--- config.mk ---
export PLATFORM = asap7
export DESIGN_NAME = sd_spi_responder_flat
export DESIGN_NICKNAME = d
export VERILOG_FILES = /design/src/rtl/sd_pkg.sv /design/src/rtl/sd_spi_responder_if.sv /design/src/rtl/sd_crc7.sv /design/src/rtl/sd_spi_responder.sv /design/src/flat_wrapper.sv
export SDC_FILE = /design/constraint.sdc
export NUM_CORES = 1
export LEC_CHECK = 0
export BUFFER_PORTS_ARGS = -buffer_cell BUFx2_ASAP7_75t_R
export CELL_PAD_IN_SITES_DETAIL_PLACEMENT = 0
export CELL_PAD_IN_SITES_GLOBAL_PLACEMENT = 1
export CORE_MARGIN = 3
export CORE_UTILIZATION = 50
export CORNER = BC
export DETAILED_ROUTE_END_ITERATION = 10
export GPL_TIMING_DRIVEN = 0
export PLACE_DENSITY = 0.82
export SYNTH_ARGS = -nofsm -noshare
export SYNTH_HDL_FRONTEND = slang
export SYNTH_SLANG_ARGS = --single-unit
--- constraint.sdc ---
# times in ps, capacitances in fF
create_clock -name clk -period 950 [get_ports clk]
set_clock_uncertainty 15 [all_clocks]
set_input_delay 0 -clock clk [delete_from_list [all_inputs] [get_ports clk]]
set_output_delay 0 -clock clk [all_outputs]
set_load 2 [all_outputs]
--- src/rtl/sd_pkg.sv ---
// rtl/sd_pkg.sv - SD-over-SPI command constants, R1 layout and responder FSM states
package sd_pkg;

    localparam logic [5:0] CMD0  = 6'd0;
    localparam logic [5:0] CMD8  = 6'd8;
    localparam logic [5:0] CMD41 = 6'd41;
    localparam logic [5:0] CMD55 = 6'd55;

    localparam int R1_IDLE    = 0;
    localparam int R1_ILLEGAL = 2;
    localparam int R1_CRC     = 3;

    // Byte counter value held while the sixth (CRC) frame byte is arriving
    localparam logic [2:0] FRAME_LAST = 3'd5;
    localparam logic [2:0] R1_BYTES   = 3'd1;
    localparam logic [2:0] R7_BYTES   = 3'd5;

    typedef enum logic [1:0] {
        ST_HUNT = 2'd0,
        ST_CMD  = 2'd1,
        ST_NCR  = 2'd2,
        ST_RESP = 2'd3
    } sd_state_e;

endpackage

--- src/rtl/sd_spi_responder_if.sv ---
// rtl/sd_spi_responder_if.sv - SPI pin bundle between SD host and card
interface sd_spi_responder_if;
    logic sclk;
    logic mosi;
    logic ss;
    logic miso;

    modport master (output sclk, output mosi, output ss, input miso);
    modport slave  (input sclk, input mosi, input ss, output miso);
endinterface

--- src/rtl/sd_crc7.sv ---
// rtl/sd_crc7.sv - combinational CRC7 (x^7+x^3+1, init 0) over a 40-bit command body
module sd_crc7 (
    input  logic [39:0] data_i,
    output logic [6:0]  crc_o
);
    always_comb begin
        logic [6:0] c;
        logic       fb;
        c  = '0;
        fb = 1'b0;
        for (int i = 39; i >= 0; i--) begin
            fb = c[6] ^ data_i[i];
            c  = {c[5:0], 1'b0} ^ (fb ? 7'h09 : 7'h00);
        end
        crc_o = c;
    end
endmodule

--- src/rtl/sd_spi_responder.sv ---
// rtl/sd_spi_responder.sv - SPI-mode SD card responder: frame capture, CRC7, init FSM, R1/R7 replies
module sd_spi_responder
    import sd_pkg::*;
#(
    parameter int NCR_BYTES  = 1,
    parameter int INIT_COUNT = 2,
    parameter int CHECK_CRC  = 1
) (
    input  logic                clk,
    input  logic                rst,
    sd_spi_responder_if.slave   spi,
    output logic                cmd_valid,
    output logic [5:0]          cmd_index,
    output logic [31:0]         cmd_arg,
    output logic                crc_err,
    output logic                in_idle
);
    localparam logic [3:0] NCR4  = 4'(NCR_BYTES);
    localparam logic [3:0] INIT4 = 4'(INIT_COUNT);

    logic [1:0]  sclk_s_q, mosi_s_q, ss_s_q;
    logic        sclk_q, ss_q;
    logic [6:0]  rx_sr_q;
    logic [2:0]  rx_bit_q, tx_bit_q, byte_cnt_q, resp_left_q;
    logic [7:0]  tx_sr_q, next_tx_q;
    logic        miso_q;
    sd_state_e   state_q;
    logic [39:0] frame_q, resp_q;
    logic [3:0]  ncr_left_q, acmd_cnt_q;
    logic        acmd_q, in_idle_q, cmd_valid_q, crc_err_q;
    logic [5:0]  cmd_index_q;
    logic [31:0] cmd_arg_q;

    logic        rise, fall, ss_high, ss_assert, byte_done, crc_bad;
    logic [7:0]  rx_byte;
    logic [6:0]  crc_calc;
    logic [5:0]  idx;
    logic [31:0] arg;

    logic        idle_d, acmd_d;
    logic [3:0]  cnt_d;
    logic [39:0] resp_d;
    logic [2:0]  resp_len_d;

    assign rise      = sclk_s_q[1] & ~sclk_q;
    assign fall      = ~sclk_s_q[1] & sclk_q;
    assign ss_high   = ss_s_q[1];
    assign ss_assert = ~ss_s_q[1] & ss_q;
    assign rx_byte   = {rx_sr_q, mosi_s_q[1]};
    assign byte_done = rise && (rx_bit_q == 3'd7);
    assign idx       = frame_q[37:32];
    assign arg       = frame_q[31:0];

    sd_crc7 u_crc (
        .data_i (frame_q),
        .crc_o  (crc_calc)
    );

    assign crc_bad = (CHECK_CRC != 0) && (crc_calc != rx_byte[7:1]);

    // Command decode evaluated against the sixth byte as it arrives
    always_comb begin
        logic [7:0]  r1;
        logic [31:0] tail;
        idle_d     = in_idle_q;
        acmd_d     = 1'b0;
        cnt_d      = acmd_cnt_q;
        r1         = 8'h00;
        tail       = 32'hFFFF_FFFF;
        resp_len_d = R1_BYTES;
        if (crc_bad) begin
            acmd_d     = acmd_q;
            r1[R1_CRC] = 1'b1;
        end else begin
            case (idx)
                CMD0: begin
                    idle_d = 1'b1;
                    cnt_d  = 4'd0;
                end
                CMD8: begin
                    resp_len_d = R7_BYTES;
                    tail       = {16'h0000, 4'h0, arg[11:8], arg[7:0]};
                end
                CMD55: acmd_d = 1'b1;
                CMD41: begin
                    if (acmd_q) begin
                        if (acmd_cnt_q != 4'hF) cnt_d = acmd_cnt_q + 4'd1;
                        if (cnt_d >= INIT4) idle_d = 1'b0;
                    end else begin
                        r1[R1_ILLEGAL] = 1'b1;
                    end
                end
                default: r1[R1_ILLEGAL] = 1'b1;
            endcase
        end
        r1[R1_IDLE] = idle_d;
        resp_d      = {r1, tail};
    end

    always_ff @(posedge clk) begin
        if (rst) begin
            sclk_s_q    <= 2'b00;
            mosi_s_q    <= 2'b11;
            ss_s_q      <= 2'b11;
            sclk_q      <= 1'b0;
            ss_q        <= 1'b1;
            rx_sr_q     <= '0;
            rx_bit_q    <= '0;
            tx_bit_q    <= '0;
            byte_cnt_q  <= '0;
            resp_left_q <= '0;
            tx_sr_q     <= 8'hFF;
            next_tx_q   <= 8'hFF;
            miso_q      <= 1'b1;
            state_q     <= ST_HUNT;
            frame_q     <= '0;
            resp_q      <= '1;
            ncr_left_q  <= '0;
            acmd_cnt_q  <= '0;
            acmd_q      <= 1'b0;
            in_idle_q   <= 1'b1;
            cmd_valid_q <= 1'b0;
            crc_err_q   <= 1'b0;
            cmd_index_q <= '0;
            cmd_arg_q   <= '0;
        end else begin
            sclk_s_q    <= {sclk_s_q[0], spi.sclk};
            mosi_s_q    <= {mosi_s_q[0], spi.mosi};
            ss_s_q      <= {ss_s_q[0], spi.ss};
            sclk_q      <= sclk_s_q[1];
            ss_q        <= ss_s_q[1];
            cmd_valid_q <= 1'b0;
            if (ss_high) begin
                rx_bit_q   <= '0;
                tx_bit_q   <= '0;
                byte_cnt_q <= '0;
                tx_sr_q    <= 8'hFF;
                next_tx_q  <= 8'hFF;
                state_q    <= ST_HUNT;
            end else begin
                if (ss_assert) miso_q <= tx_sr_q[7];
                if (rise) begin
                    rx_sr_q  <= rx_byte[6:0];
                    rx_bit_q <= rx_bit_q + 3'd1;
                    if (byte_done) begin
                        frame_q <= {frame_q[31:0], rx_byte};
                        case (state_q)
                            ST_HUNT: begin
                                next_tx_q <= 8'hFF;
                                if (rx_byte[7:6] == 2'b01) begin
                                    state_q    <= ST_CMD;
                                    byte_cnt_q <= 3'd1;
                                end
                            end
                            ST_CMD: begin
                                next_tx_q <= 8'hFF;
                                if (byte_cnt_q == FRAME_LAST) begin
                                    cmd_valid_q <= 1'b1;
                                    cmd_index_q <= idx;
                                    cmd_arg_q   <= arg;
                                    crc_err_q   <= crc_bad;
                                    in_idle_q   <= idle_d;
                                    acmd_q      <= acmd_d;
                                    acmd_cnt_q  <= cnt_d;
                                    resp_q      <= resp_d;
                                    resp_left_q <= resp_len_d - 3'd1;
                                    ncr_left_q  <= NCR4;
                                    state_q     <= ST_NCR;
                                end else begin
                                    byte_cnt_q <= byte_cnt_q + 3'd1;
                                end
                            end
                            ST_NCR: begin
                                if (ncr_left_q == 4'd1) begin
                                    next_tx_q <= resp_q[39:32];
                                    resp_q    <= {resp_q[31:0], 8'hFF};
                                    state_q   <= ST_RESP;
                                end else begin
                                    next_tx_q  <= 8'hFF;
                                    ncr_left_q <= ncr_left_q - 4'd1;
                                end
                            end
                            ST_RESP: begin
                                if (resp_left_q == 3'd0) begin
                                    next_tx_q <= 8'hFF;
                                    state_q   <= ST_HUNT;
                                end else begin
                                    next_tx_q   <= resp_q[39:32];
                                    resp_q      <= {resp_q[31:0], 8'hFF};
                                    resp_left_q <= resp_left_q - 3'd1;
                                end
                            end
                            default: state_q <= ST_HUNT;
                        endcase
                    end
                end else if (fall) begin
                    tx_bit_q <= tx_bit_q + 3'd1;
                    // The 8th fall hands over to the next byte so its MSB leads the next rise
                    if (tx_bit_q == 3'd7) begin
                        tx_sr_q <= next_tx_q;
                        miso_q  <= next_tx_q[7];
                    end else begin
                        tx_sr_q <= {tx_sr_q[6:0], 1'b1};
                        miso_q  <= tx_sr_q[6];
                    end
                end
            end
        end
    end

    assign spi.miso  = miso_q;
    assign cmd_valid = cmd_valid_q;
    assign cmd_index = cmd_index_q;
    assign cmd_arg   = cmd_arg_q;
    assign crc_err   = crc_err_q;
    assign in_idle   = in_idle_q;

endmodule
--- src/flat_wrapper.sv ---
// flat-port wrapper written by rule: the top's interface ports become plain ports
module sd_spi_responder_flat import sd_pkg::*;
#(
    parameter int NCR_BYTES  = 1,
    parameter int INIT_COUNT = 2,
    parameter int CHECK_CRC  = 1
)
  (clk, rst, cmd_valid, cmd_index, cmd_arg, crc_err, in_idle, spi_sclk, spi_mosi, spi_ss, spi_miso);
  sd_spi_responder_if spi_i ();
  input  logic clk;
  input  logic rst;
  output logic cmd_valid;
  output logic [5:0] cmd_index;
  output logic [31:0] cmd_arg;
  output logic crc_err;
  output logic in_idle;
  input wire logic [$bits(spi_i.sclk)-1:0] spi_sclk;
  input wire logic [$bits(spi_i.mosi)-1:0] spi_mosi;
  input wire logic [$bits(spi_i.ss)-1:0] spi_ss;
  output wire logic [$bits(spi_i.miso)-1:0] spi_miso;
  assign spi_i.sclk = spi_sclk;
  assign spi_i.mosi = spi_mosi;
  assign spi_i.ss = spi_ss;
  assign spi_miso = spi_i.miso;
  sd_spi_responder #(.NCR_BYTES(NCR_BYTES), .INIT_COUNT(INIT_COUNT), .CHECK_CRC(CHECK_CRC)) u_core (.clk(clk), .rst(rst), .spi(spi_i), .cmd_valid(cmd_valid), .cmd_index(cmd_index), .cmd_arg(cmd_arg), .crc_err(crc_err), .in_idle(in_idle));
endmodule
## Word level (Yosys, flattened, before mapping)

Cells that the tools add are included.

| storage, ports and cells | value |
|---|---|
| bits of input ports | 5 |
| output and inout bits | 42 |
| bits in writable memories | 0 |
| bits in latches | 0 |
| memories kept | 0 |
| bits in read-only memories | 0 |
| flip-flop bits (word level) | 176 |
| logic and storage cells | 252 |

| cells by class | value |
|---|---|
| multipliers | 0 |
| order comparisons | 1 |
| reductions and logical operators | 25 |
| shift operators | 0 |
| divide/modulo/power cells | 0 |
| $add $sub $neg | 7 |
| bitwise gates (word level) | 88 |
| equal/unequal tests | 21 |
| muxes and demuxes | 86 |

Operator list:

| operator | count |
|---|---|
| XOR 7 x 4 -> 7 bit | 36 |
| 2-to-1 mux 4 bit | 47 |
| 2-to-1 mux 40 bit | 3 |
| case mux 40 bit (3 select lines) | 1 |
| 2-to-1 mux 32 bit | 2 |
| XOR 1 bit | 36 |
| 2-to-1 mux 8 bit | 3 |
| case mux 8 bit (3 select lines) | 1 |
| AND reduction 6 bit | 4 |
| 2-to-1 mux 3 bit | 6 |
| case mux 4 bit (2 select lines) | 2 |
| equality test 6 bit, second input constant | 2 |
| 2-to-1 mux 1 bit | 12 |
| case mux 3 bit (2 select lines) | 2 |
| != test 2 x 1 -> 1 bit, second input constant | 5 |
| AND reduction 5 bit | 2 |
| adder 3 x 1 -> 3 bit, second input constant | 3 |
| equality test 3 bit, second input constant | 3 |
| 2-to-1 mux 2 bit | 4 |
| case mux 2 bit (4 select lines) | 1 |
| AND reduction 8 bit | 1 |
| nonzero test 2 bit | 4 |
| != test 7 bit | 1 |
| inverter 1 bit | 7 |
| 27 further kinds | 40 |

## Longest topological paths before layout

Gate-level depths: netlist of the first run.

| depth | value |
|---|---|
| word-level depth | 122 |
| depth in mapped cells | 15 |
| gate-level depth less buffers | 12 |

## Hierarchy

A second synthesis of the first run with hierarchy kept.

| second synthesis, totals | value |
|---|---|
| cells, all modules | 960 |
| area total of the unflattened synthesis | 129.281 µm² |

By module, submodules not included:

| module | cells an instance | sequential area each (µm²) | instances | area an instance (µm²) |
|---|---|---|---|---|
| sd_spi_responder | 875 | 51.322 | 1 | 114.949 |
| sd_crc7 | 85 | 0.000 | 1 | 14.332 |

## Worst setup path before layout of the first run

Ideal clock, no wire load.

| timing | value |
|---|---|
| kind | register -> register |
| start | reg u_core.frame_q[35] |
| end | reg u_core.resp_q[8] |
| data required time | 922.9 ps |
| period minus slack after synthesis | 390.5 ps |
| setup time | 12.1 ps |
| buffers on the path | 2 |
| arrival | 363.4 ps |
| path slack | 559.5 ps |
| cell stages (with the launch flop) | 15 |
| cells stage by stage | DFFHQNx1 > BUFx6f > XNOR2x1 > XNOR2x2 > XNOR2x2 > XNOR2x1 > XNOR2x2 > XNOR2x1 > XNOR2x2 > XOR2x1 > OA222x2 > AND4x2 > AND5x1 > BUFx6f > AOI22x1 |

| on the way | value |
|---|---|
| longest elaborated chain between the ends | 58 |
| elaborated cells between the ends (all ways) | 96 |
| those cells by class | 2 x eq/ne; 31 x mux; 63 x bitwise |

RTL lines:

| item | RTL line | RTL |
|---|---|---|
| from (decl) | sd_spi_responder.sv:28 | `logic [39:0] frame_q, resp_q;` |
| from (signal assigned) | sd_spi_responder.sv:146 | `frame_q <= {frame_q[31:0], rx_byte};` |
| XOR 1 bit | sd_crc7.sv:12 | `fb = c[6] ^ data_i[i];` |
| 2-to-1 mux 4 bit | sd_crc7.sv:13 | `c = {c[5:0], 1'b0} ^ (fb ? 7'h09 : 7'h00);` |
| XOR 7 x 4 -> 7 bit (4 in series) | sd_crc7.sv:13 |  |
| XOR 1 bit or XOR 7 x 4 -> 7 bit (tied branches) | sd_crc7.sv:12, sd_crc7.sv:13 |  |
| 2-to-1 mux 4 bit or XOR 7 x 4 -> 7 bit (tied branches) | sd_crc7.sv:13 |  |
| XOR 7 x 4 -> 7 bit | sd_crc7.sv:13 |  |
| XOR 7 x 4 -> 7 bit or XOR 1 bit (tied branches) | sd_crc7.sv:13, sd_crc7.sv:12 |  |
| XOR 7 x 4 -> 7 bit or 2-to-1 mux 4 bit (tied branches) | sd_crc7.sv:13 |  |
| [... 39 more ...] | - |  |
| XOR 7 x 4 -> 7 bit | sd_crc7.sv:13 |  |
| XOR 1 bit or XOR 7 x 4 -> 7 bit (tied branches) | sd_crc7.sv:12, sd_crc7.sv:13 |  |
| 2-to-1 mux 4 bit or XOR 7 x 4 -> 7 bit (tied branches) | sd_crc7.sv:13 |  |
| XOR 7 bit | sd_crc7.sv:13 |  |
| != test 7 bit | sd_spi_responder.sv:59 | `assign crc_bad = (CHECK_CRC != 0) && (crc_calc != rx_byte[7:1]);` |
| 2-to-1 mux 32 bit * | sd_spi_responder.sv:71 | `if (crc_bad) begin` |
| 2-to-1 mux 40 bit * | sd_spi_responder.sv:157 | `if (byte_cnt_q == FRAME_LAST) begin` |
| case mux 40 bit (3 select lines) * | sd_spi_responder.sv:147 | `case (state_q)` |
| to (signal assigned) | sd_spi_responder.sv:165 | `resp_q <= resp_d;` |
| to (signal assigned) | sd_spi_responder.sv:176 | `resp_q <= {resp_q[31:0], 8'hFF};` |
| to (signal assigned) | sd_spi_responder.sv:189 | `resp_q <= {resp_q[31:0], 8'hFF};` |
| to (decl) | sd_spi_responder.sv:28 |  |

Mark *: on every way between the ends. The rest lies on a longest branch, timed or not. The select of a mux whose other input is x is not followed.
A chain may end at the register's enable or synchronous reset.

## Worst setup path after layout of the first run

| timing | value |
|---|---|
| start | reg u_core.frame_q[34] |
| end | reg u_core.resp_q[8] |

| on the way | value |
|---|---|
| longest elaborated chain between the ends | 57 |
| elaborated cells between the ends (all ways) | 93 |
| those cells by class | 2 x eq/ne; 30 x mux; 61 x bitwise |

RTL lines:

| item | RTL line |
|---|---|
| XOR 1 bit | sd_crc7.sv:12 |
| 2-to-1 mux 4 bit | sd_crc7.sv:13 |
| XOR 7 x 4 -> 7 bit (4 in series) | sd_crc7.sv:13 |
| XOR 1 bit | sd_crc7.sv:12 |
| 2-to-1 mux 4 bit | sd_crc7.sv:13 |
| XOR 7 x 4 -> 7 bit (4 in series) | sd_crc7.sv:13 |
| XOR 1 bit | sd_crc7.sv:12 |
| 2-to-1 mux 4 bit | sd_crc7.sv:13 |
| [... 34 more ...] | - |
| XOR 1 bit | sd_crc7.sv:12 |
| 2-to-1 mux 4 bit | sd_crc7.sv:13 |
| XOR 7 x 4 -> 7 bit (2 in series) | sd_crc7.sv:13 |
| XOR 7 bit | sd_crc7.sv:13 |
| != test 7 bit | sd_spi_responder.sv:59 |
| 2-to-1 mux 32 bit * | sd_spi_responder.sv:71 |
| 2-to-1 mux 40 bit * | sd_spi_responder.sv:157 |
| case mux 40 bit (3 select lines) * | sd_spi_responder.sv:147 |

Marks and branches as above.

==> results of run 1 <==
-- flip-flops by register name, summed over array words and instances (netlist names), 2 cells and up --
signal,cells
u_core.frame_q,40
u_core.resp_q,40
u_core.cmd_arg,32
u_core.next_tx_q,8
u_core.tx_sr_q,8
u_core.rx_sr_q,7
u_core.cmd_index,6
u_core.acmd_cnt_q,4
u_core.ncr_left_q,4
u_core.byte_cnt_q,3
u_core.resp_left_q,3
u_core.rx_bit_q,3
u_core.tx_bit_q,3
u_core.mosi_s_q,2
u_core.sclk_s_q,2
u_core.ss_s_q,2
u_core.state_q,2
-- worst max path at each step --
stage                                   from               end  slack, ps  cells after the start
after global routing      u_core.frame_q[34]  u_core.resp_q[5]        532                     14
final                     u_core.frame_q[34]  u_core.resp_q[8]        540                     14
after CTS                 u_core.frame_q[34]  u_core.resp_q[1]        543                     14
after global placement    u_core.frame_q[34]  u_core.resp_q[5]        542                     14
after floorplan           u_core.frame_q[35]  u_core.resp_q[8]        559                     14
after detailed placement  u_core.frame_q[34]  u_core.resp_q[8]        540                     14
-- cells in the mapped netlist, types with 2 or more instances --
master    number
OR3x1         24
AO22x1         4
OA21x2        17
NOR3x1         2
AO221x1        2
AND4x1         6
AND2x2        20
AOI221x1       3
INVx1         88
OA22x2        22
NAND3x1       24
BUFx2         47
AO21x1        49
XNOR2x1       17
NOR2x1        10
AOI22x1       17
OR4x1          5
OR2x2          8
BUFx12f        2
OAI22x1        3
AND3x1        16
DFFHQNx1     176
NAND2x1       77
BUFx6f         7
XOR2x2        16
XNOR2x2       57
OA211x2       66
AOI21x1       38
OR5x1          3
OAI21x1       15
-- worst register-to-register path, stage by stage (launching register included) --
cell	delay [ps]
DFFHQNx1	40
BUFx6f	17
XNOR2x1	20
XNOR2x1	22
XNOR2x2	33
XNOR2x2	23
XNOR2x2	28
XNOR2x1	19
XNOR2x2	26
XOR2x1	23
OA222x2	32
AND4x2	38
AND5x1	37
BUFx6f	21
AOI22x1	11
-- power groups by stage --
stage	Combinational, mW	Sequential [mW]	Clock, mW
4_1_cts	0.0166	0.280	0.251
2_1_floorplan	0.0122	0.289	0
3_3_place_gp	0.0145	0.290	0
5_1_grt	0.0174	0.280	0.260
3_5_place_dp	0.0146	0.290	0
6_report	0.0166	0.280	0.250
-- metal layers --
metal,vias up,routed length (µm)
M1,3027,-
M2,4146,939
M3,279,1200
M4,53,171
M5,0,61
M6,0,0
M7,-,0
-- cell families after synthesis --
| family | after synthesis | synth area share, % |
|---|---|---|
| flip-flops | 176 | 41.9 |
| buffers and inverters | 145 | 7.27 |
| XOR/XNOR | 91 | 12.1 |
| AND/OR/NAND/NOR | 197 | 15.9 |
| AO/OA/AOI/OAI | 239 | 22.8 |
-- area by class of cell --
| type | count | area, µm² |
|---|---|---|
| timing repair buffer | 68 | 4.96 |
| fill | 1251 | 104 |
| clock inverter | 12 | 1.60 |
| inverter | 88 | 3.85 |
| multi-input combinational | 527 | 62.3 |
| buffer | 57 | 5.06 |
| tap | 114 | 3.32 |
| sequential | 176 | 51.3 |
| clock buffer | 20 | 4.11 |
-- timing repair --
action                    4_1_cts  5_1_grt
setup buffers                   0        0
hold endpoints to repair      117        0
hold buffers                   22        0
-- stage by stage --
| stage | instance area (µm²) | hold slack [ps] |
|---|---|---|
| final | 136 | 4.86 |
| after global routing | 136 | 4.78 |
| after CTS | 136 | 2.41 |
| after detailed placement | 129 | 0.440 |
| after global placement | 129 | 0.602 |
| after floorplan | 123 | -12.8 |
==> results_dict.tcl, run 1 <==
set metrics [dict create \
    outcome "completed" \
    cp_slowest_cell "DFFHQNx1" \
    switching_power_mw 0.130 \
    timing.rr.end "u_core.resp_q[8]" \
    fin_setup_tns_ps 0 \
    cts_buffers 17 \
    drt-initial-drc-count 197 \
    async_flop_share_pct 0 \
    finalPower_mw 0.547 \
    cts_sinks 176 \
    vias 7505 \
    final_core_util_pct 56.8 \
    crit_chain "BUFx6f, XNOR2x1, XNOR2x1, XNOR2x2, XNOR2x2, XNOR2x2, XNOR2x1, XNOR2x2, XOR2x1, OA222x2, AND4x2, AND5x1, BUFx6f, AOI22x1" \
    cp.arrival_ps 454 \
    ant_nets 0 \
    report.final.slew_viol_count 0 \
    syn_inst 848 \
    die_h_um 21.7 \
    cts_root_buf "BUFx4" \
    gr-usage-m3_pct 12.9 \
    worst_path_largest_cell_delay_ps 40 \
    finalSetupViolations 0 \
    finalNonFillerCells 1062 \
    dp.cells 1008 \
    hp-start "rst" \
    pwr-share-comb_pct 3.0 \
    final_common_cell "DFFHQNx1" \
    reg2reg_slack_ps 540 \
    syn_avg_cell_area_um2 0.144 \
    grt_max_degree 17 \
    design.die.area_um2 469 \
    power_frac_clock_pct 45.8 \
    fin_ws_ps 540 \
    crit_family "XOR/XNOR gates" \
    startpoint_type "flop" \
    grt_pass1_vias 7114 \
    seq_area_frac_synth_pct 41.9 \
    wl_per_cell_um 2.24 \
    rows 57 \
    htreeDepth 4 \
    synth.area.top_cells "DFFHQNx1, XNOR2x2, OA211x2" \
    top_usage_layer "M2" \
    clk_latency_ps 66 \
    max_freq_mhz 2440 \
    coreArea_um2 240 \
    hold_violations 0 \
    yosys_warnings 1 \
    cts.path.max_buffers 2 \
    critPathMostFrequentCell "XNOR2x2" \
    finalCritPeriodShare_pct 43.2 \
    cts_resized 0 \
    antenna_cells 0 \
    grt_pass1_wl_um 3710 \
    slew_headroom_pct 76.7 \
    min_to "u_core.cmd_arg[3]" \
    rsz0062_at_grt "no" \
    synth.top_cell.area_share_pct 41.9 \
    portBuffers 46 \
    critPathCaptureType "flop" \
    period_minus_slack_ps 410 \
    reg2reg_depth 14 \
    seqPwrFrac_pct 51.2 \
    hp-class "in2reg" \
    worstSetupPathType "reg2reg" \
    drive_above_1_share_pct 38.6 \
    netlist_area_um2 123 \
    worstHoldPathCells 7 \
    io-pin-count 47 \
    routed_wl_um 2380 \
    drv_cap 0 \
    p_leak_nw 94.8 \
    tightestPinTransition_ps 74.4 \
    p_int_mw 0.417 \
    crit_buf_inv 2 \
    dp_hpwl_um 1750 \
    synth_top_area_cell "DFFHQNx1" \
    rr_startpoint "u_core.frame_q[34]" \
    p_sw_share_pct 23.7 \
    ys_seq_elements 176 \
    synth_cell_types 37 \
    critPathRequiredTime_ps 994 \
    drcViolationCount 0 \
    cts.clk_slew.worst_paths_ps 17 \
    synthFlopType "DFFHQNx1" \
    grtUsagem4_pct 2.16 \
    grt-ovfl-total 0 \
    area.growth.synth_to_final_pct 11.4 \
    critPathMaxFanout 9 \
    ir_drop_mv 2.03 \
    post-place-ws_ps 540 \
    syn_nets 853 \
    p_per_area_nw_per_um2 4010 \
    die_x_um 21.7 \
    floorplan.initialDensity_pct 51.0 \
    track_usage_pct 6.19 \
    nets 940 \
    use_m2_pct 13.3 \
    layout_common_cells "DFFHQNx1, BUFx2, INVx1" \
    drtPass1Iterations 5 \
    cts_tree "built" \
    viasPerCell 7.07 \
    place.gp.congestion 0.538 \
]
Power figures use the tool's default switching activity.
==> run 2, diff against run 1 <==
Settings changed: ABC_AREA set to 1, PLACE_DENSITY 0.82 to 0.84.
Clock period 950 ps to 400 ps, I/O delays scaled along.
==> run 2 against run 1 <==
The flow now finishes with violations (negative setup slack); clock-buffer cell count rose by 3; sequential share of layout area down 5.5 points; core utilization up 1.4 points; sequential power is 140% higher; design area is 17% higher; fmax fell by 15%; area after synthesis increased by 14%; via count grew 29%; clock power increased to 2.6 times the previous value; routed wire length is 22% higher; critical path depth grew 7; largest power group unchanged.
==> results_dict.tcl, run 2 <==
set metrics [dict create \
    final_core_util_pct 58.2 \
    pwr-share-comb_pct 2.5 \
    finalCritPeriodShare_pct 121 \
    yosysMostFrequentCell "DFFHQNx1" \
    critPathRequiredTime_ps 437 \
    area.growth.synth_to_final_pct 14.2 \
    async_flop_share_pct 0 \
    cp.arrival_ps 519 \
    dp_hpwl_um 2140 \
    wl_per_cell_um 2.12 \
    grt-ovfl-total 0 \
    netlist_area_um2 140 \
    outcome "complete, but fails checks" \
    finalSetupViolations 43 \
    report.final.slew_viol_count 0 \
    syn_inst 1107 \
    rows 61 \
    cts.clk_slew.worst_paths_ps 14 \
    yosys_warnings 1 \
    routed_wl_um 2910 \
    switching_power_mw 0.304 \
    syn_nets 1112 \
    reg2reg_depth 21 \
    synthTopCellsByCount "DFFHQNx1, NAND2x1, INVx1" \
    worstSetupPathType "reg2reg" \
    io-pin-count 47 \
    place.gp.congestion 0.560 \
    drive_above_1_share_pct 38.8 \
    die_h_um 22.7 \
    p_leak_nw 120 \
    finalPower_mw 1.36 \
    fin_hold_ws_ps 6.08 \
    synthFlopType "DFFHQNx1" \
    worstHoldPathCells 8 \
    ant_nets 0 \
    drt-initial-drc-count 227 \
    synth_top_area_cell "DFFHQNx1" \
    cts_buffers 17 \
    seq_area_frac_synth_pct 36.6 \
    hp-class "in2reg" \
    p_int_mw 1.05 \
    cts_root_buf "BUFx4" \
    ys_seq_elements 176 \
    synth.top_cell.area_share_pct 36.6 \
    p_sw_share_pct 22.4 \
    nets 1241 \
    violations "negative setup slack" \
    track_usage_pct 6.84 \
    clk_latency_ps 65 \
    portBuffers 45 \
    grt_pass1_vias 9003 \
    max_freq_mhz 2070 \
    slew_headroom_pct 81.0 \
    cts.path.max_buffers 2 \
    period_minus_slack_ps 483 \
    p_per_area_nw_per_um2 8480 \
    startpoint_type "flop" \
    seqPwrFrac_pct 49.0 \
    antenna_cells 0 \
    coreArea_um2 275 \
    drcViolationCount 0 \
    cts_tree "built" \
    layout_common_cells "DFFHQNx1, INVx1, NAND2x1" \
    htreeDepth 4 \
    drtPass1Iterations 4 \
    drv_cap 0 \
    ir_drop_mv 5.61 \
    final_common_cell "DFFHQNx1" \
    die_x_um 22.7 \
    design.die.area_um2 517 \
    tightestPinTransition_ps 60.7 \
    viasPerCell 7.04 \
    rsz0062_at_grt "yes" \
    critPathMaxFanout 5 \
    fin_ws_ps -82.6 \
    power_frac_clock_pct 48.4 \
    critPathCaptureType "flop" \
    synth_cell_types 31 \
    hold_violations 0 \
    grt_pass1_wl_um 4550 \
    floorplan.initialDensity_pct 51.0 \
    syn_avg_cell_area_um2 0.127 \
    vias 9654 \
    grt_max_degree 17 \
    cts_sinks 176 \
    synth.area.top_cells "DFFHQNx1, NAND2x1, OA21x2" \
]
[run 2: cell count changes in the layout (fill, tap and decap cells not counted), moves of 40 or more]
cell	change
NOR2x1	+40
XOR2x2	+44
XNOR2x2	-45
INVx1	+74
OA21x2	+96
NAND2x1	+84
[run 2: repair_timing]
item | in CTS | in global routing
setup endpoints to repair | 43 | 43
cloned | 0 | 2
hold buffers | 24 | 0
resized for setup | 9 | 11
endpoints found under the hold margin | 64 | 0
setup buffers | 28 | 11
pin swaps | 34 | 15
[run 2: final timing paths]
check	startpoint	endpoint	slack [ps]
worst max-delay path	u_core.frame_q[37]	u_core.acmd_cnt_q[2]	-83
worst min-delay path	spi_mosi	u_core.mosi_s_q[0]	6
worst min register to register	u_core.ss_s_q[0]	u_core.ss_s_q[1]	16
worst max register to register	u_core.frame_q[37]	u_core.acmd_cnt_q[2]	-83
[run 2: metrics by stage]
| step | cells | TNS (ps) | cell area (µm²) | worst slack (ps) |
|---|---|---|---|---|
| finish | 1371 | -3289 | 160 | -82.6 |
| global placement | 1274 | -3625 | 147 | -97.0 |
| CTS | 1358 | -3151 | 158 | -82.6 |
| global route | 1371 | -3859 | 160 | -96.0 |
| detailed placement | 1274 | -3645 | 147 | -97.0 |
| floorplan | 1107 | -2310 | 140 | -61.6 |
[run 2: per-layer routing]
layer | vias up | part of all wire (%) | routed length, µm | global-route usage [%]
M5 | 3 | 2.0 | 58 | 1.32
M7 | - | 0 | 0 | 0
M6 | 0 | 0.10 | 3 | 0
M1 | 3864 | - | - | -
M4 | 63 | 7.4 | 216 | 2.04
M2 | 5323 | 40 | 1150 | 15.2
M3 | 401 | 51 | 1480 | 14.4
[run 2: cells by family (layout without fill, tap and decap cells)]
kind of cell / Yosys count / in the layout / synth area share, %
compound gates: 320 / 320 / 25.2
xor+xnor: 82 / 82 / 9.49
buf+inv: 221 / 363 / 8.22
flops: 176 / 176 / 36.6
simple gates: 308 / 308 / 20.5
[run 2: cell type report]
cell class	instances	area [µm²]
fill	1432	115
clock buffer	23	5.02
tap	122	3.56
sequential	176	51.4
multi-input combinational	710	77.7
inverter	166	7.32
timing repair buffer	110	9.14
buffer	55	4.56
clock inverter	9	1.41
[run 2: worst max-delay path: stages, from the launching register on]
cell and delay, ps:
DFFHQNx1 36, BUFx3 18, XOR2x2 34, XOR2x2 32, XOR2x2 30, XOR2x2 32, XOR2x2 31, NAND2x1 9
NAND3x1 13, NAND2x1 13, XOR2x2 32, NAND2x1 10, NAND3x1 15, NAND2x1 14, NAND2x1 16, BUFx6f 16
NAND3x2 6, AOI21x1 21, NAND2x2 16, BUFx6f 19, OR4x1 25, AOI21x1 9
[run 2: power groups by stage]
stage | Combinational [mW] | Sequential [mW] | Clock [mW]
after global routing | 0.0363 | 0.665 | 0.683
after floorplan | 0.0232 | 0.688 | 0
final | 0.0344 | 0.665 | 0.658
after detailed placement | 0.0286 | 0.688 | 0
after global placement | 0.0286 | 0.688 | 0
after CTS | 0.0344 | 0.666 | 0.663
==> run 3, diff against run 2 <==
Settings changed: CORE_ASPECT_RATIO set to 0.7, RECOVER_POWER set to 50.
==> run 3 against run 2 <==
The flow still finishes with violations (negative setup slack); flip-flop and latch count stayed put; critical path type unchanged; fmax decreased by 1.4%; routed wire length increased by 5.0%; largest cell class unchanged.
==> results_dict.tcl, run 3 (synthesis gave the netlist of run 2 again) <==
set metrics [dict create \
    final_core_util_pct 58.8 \
    hold_violations 0 \
    cts_sinks 176 \
    dp_hpwl_um 2280 \
    ant_nets 0 \
    htreeDepth 4 \
    crit_chain "XOR2x2, XOR2x2, XOR2x1, XOR2x2, XOR2x1, BUFx6f, BUFx6f, XOR2x2, NAND2x2, AOI21x1, NOR2x1, XOR2x2, XOR2x2, XOR2x2, NOR3x2, NAND3x2, INVx2, BUFx6f, AND3x1, OAI21x1" \
    cts_root_buf "BUFx4" \
    cts_tree "built" \
    ir_drop_mv 3.34 \
    outcome "complete, but fails checks" \
    crit_family "XOR/XNOR gates" \
    grt_pass1_vias 8583 \
    cts.path.max_buffers 2 \
    reg2reg_slack_ps -90 \
    antenna_cells 0 \
    critPathMaxFanout 10 \
    hp-class "in2reg" \
    track_usage_pct 6.94 \
    die_h_um 20.0 \
    critPathMostFrequentCell "XOR2x2" \
    dpl_cell_area_um2 146 \
    worstSetupPathType "reg2reg" \
    rows 50 \
    tightestPinTransition_ps 64.2 \
    grt_max_degree 18 \
    grt_pass1_wl_um 4660 \
    finalSetupViolations 43 \
    critPathCaptureType "flop" \
    worstHoldPathCells 8 \
    nets 1228 \
    portBuffers 45 \
    p_leak_nw 117 \
    startpoint_type "flop" \
    design.die.area_um2 520 \
    cp.arrival_ps 527 \
    worst_path_largest_cell_delay_ps 51 \
    place.gp.congestion 0.561 \
    wl_per_cell_um 2.29 \
    io-pin-count 47 \
    fin_ws_ps -89.7 \
    crit_buf_inv 4 \
    area.growth.synth_to_final_pct 13.3 \
    p_per_area_nw_per_um2 8450 \
    floorplan.initialDensity_pct 51.9 \
    hp-start "spi_sclk" \
    min_to "u_core.sclk_s_q[0]" \
    drive_above_1_share_pct 38.2 \
    rr_startpoint "u_core.frame_q[38]" \
    violations "negative setup slack" \
    final_cell_area_um2 159 \
    timing.rr.end "u_core.resp_q[7]" \
    reg2reg_depth 20 \
    vias 10078 \
    clk_latency_ps 66 \
    post-place-ws_ps -105 \
    drt-initial-drc-count 184 \
    drcViolationCount 0 \
    max_freq_mhz 2040 \
    cts.clk_slew.worst_paths_ps 15 \
    coreArea_um2 270 \
    final_common_cell "DFFHQNx1" \
    slew_headroom_pct 79.9 \
    fin_hold_ws_ps 4.87 \
    cts_buffers 17 \
    layout_common_cells "DFFHQNx1, INVx1, NAND2x1" \
    critPathRequiredTime_ps 438 \
    drv_cap 0 \
    drtPass1Iterations 4 \
    grt-ovfl-total 0 \
    cp_slowest_cell "DFFHQNx2" \
    die_x_um 26.0 \
    finalCritPeriodShare_pct 122 \
    period_minus_slack_ps 490 \
    routed_wl_um 3050 \
    viasPerCell 7.54 \
    report.final.slew_viol_count 0 \
    rsz0062_at_grt "yes" \
]
-- run 3: what timing repair did --
item	CTS	global route
endpoints found under the setup margin	43	43
hold buffers	23	0
pin swaps	34	16
resized for setup	17	3
hold endpoints to repair	64	0
setup buffers	18	9
cloned	2	0
-- run 3: routing by layer --
layer | GRT usage (%) | wire length [µm]
M2 | 18.8 | 1410
M3 | 12.1 | 1320
M4 | 1.99 | 282
M5 | 0.947 | 42
M6 | 0 | 0
M7 | 0 | 0
-- run 3: layout make-up --
| class | instances | area [µm²] |
|---|---|---|
| fillers | 1398 | 111 |
| multi-input cells | 710 | 77.8 |
| flip-flops and latches | 176 | 51.4 |
| repair buffers | 97 | 7.96 |
| inverters | 166 | 7.32 |
| clock buffers | 22 | 4.55 |
| plain buffers | 55 | 4.33 |
| well taps | 100 | 2.92 |
| clock inverters | 10 | 2.45 |
-- run 3: worst max-delay path by stage --
stage,from,slack [ps],cells past startpoint,end
after floorplan,u_core.frame_q[38],-62,16,u_core.acmd_q
after global placement,u_core.frame_q[38],-105,19,u_core.acmd_q
after detailed placement,u_core.frame_q[38],-105,19,u_core.acmd_q
after CTS,u_core.frame_q[38],-92,19,u_core.acmd_cnt_q[2]
after global routing,u_core.frame_q[37],-102,21,u_core.resp_q[5]
final,u_core.frame_q[38],-90,20,u_core.resp_q[7]
-- run 3: through the flow --
step	TNS, ps	cells	power [mW]
floorplan	-2310	1107	0.711
global placement	-4031	1252	0.717
detailed placement	-4059	1252	0.718
CTS	-3630	1327	1.35
global route	-4040	1336	1.37
finish	-3555	1336	1.34
-- run 3: report_power, final --
group,total (mW),switching [mW],internal (mW)
clock network,0.641,0.299,0.342
logic,0.0355,0.0212,0.0142
registers,0.665,0.00166,0.663
total,1.34,0.321,1.02
-- run 3: worst min-delay path, cell delays in order --
cell	delay, ps
BUFx2	10
BUFx2	12
BUFx2	12
BUFx2	12
BUFx2	12
BUFx2	12
AND2x2	12
BUFx2	12
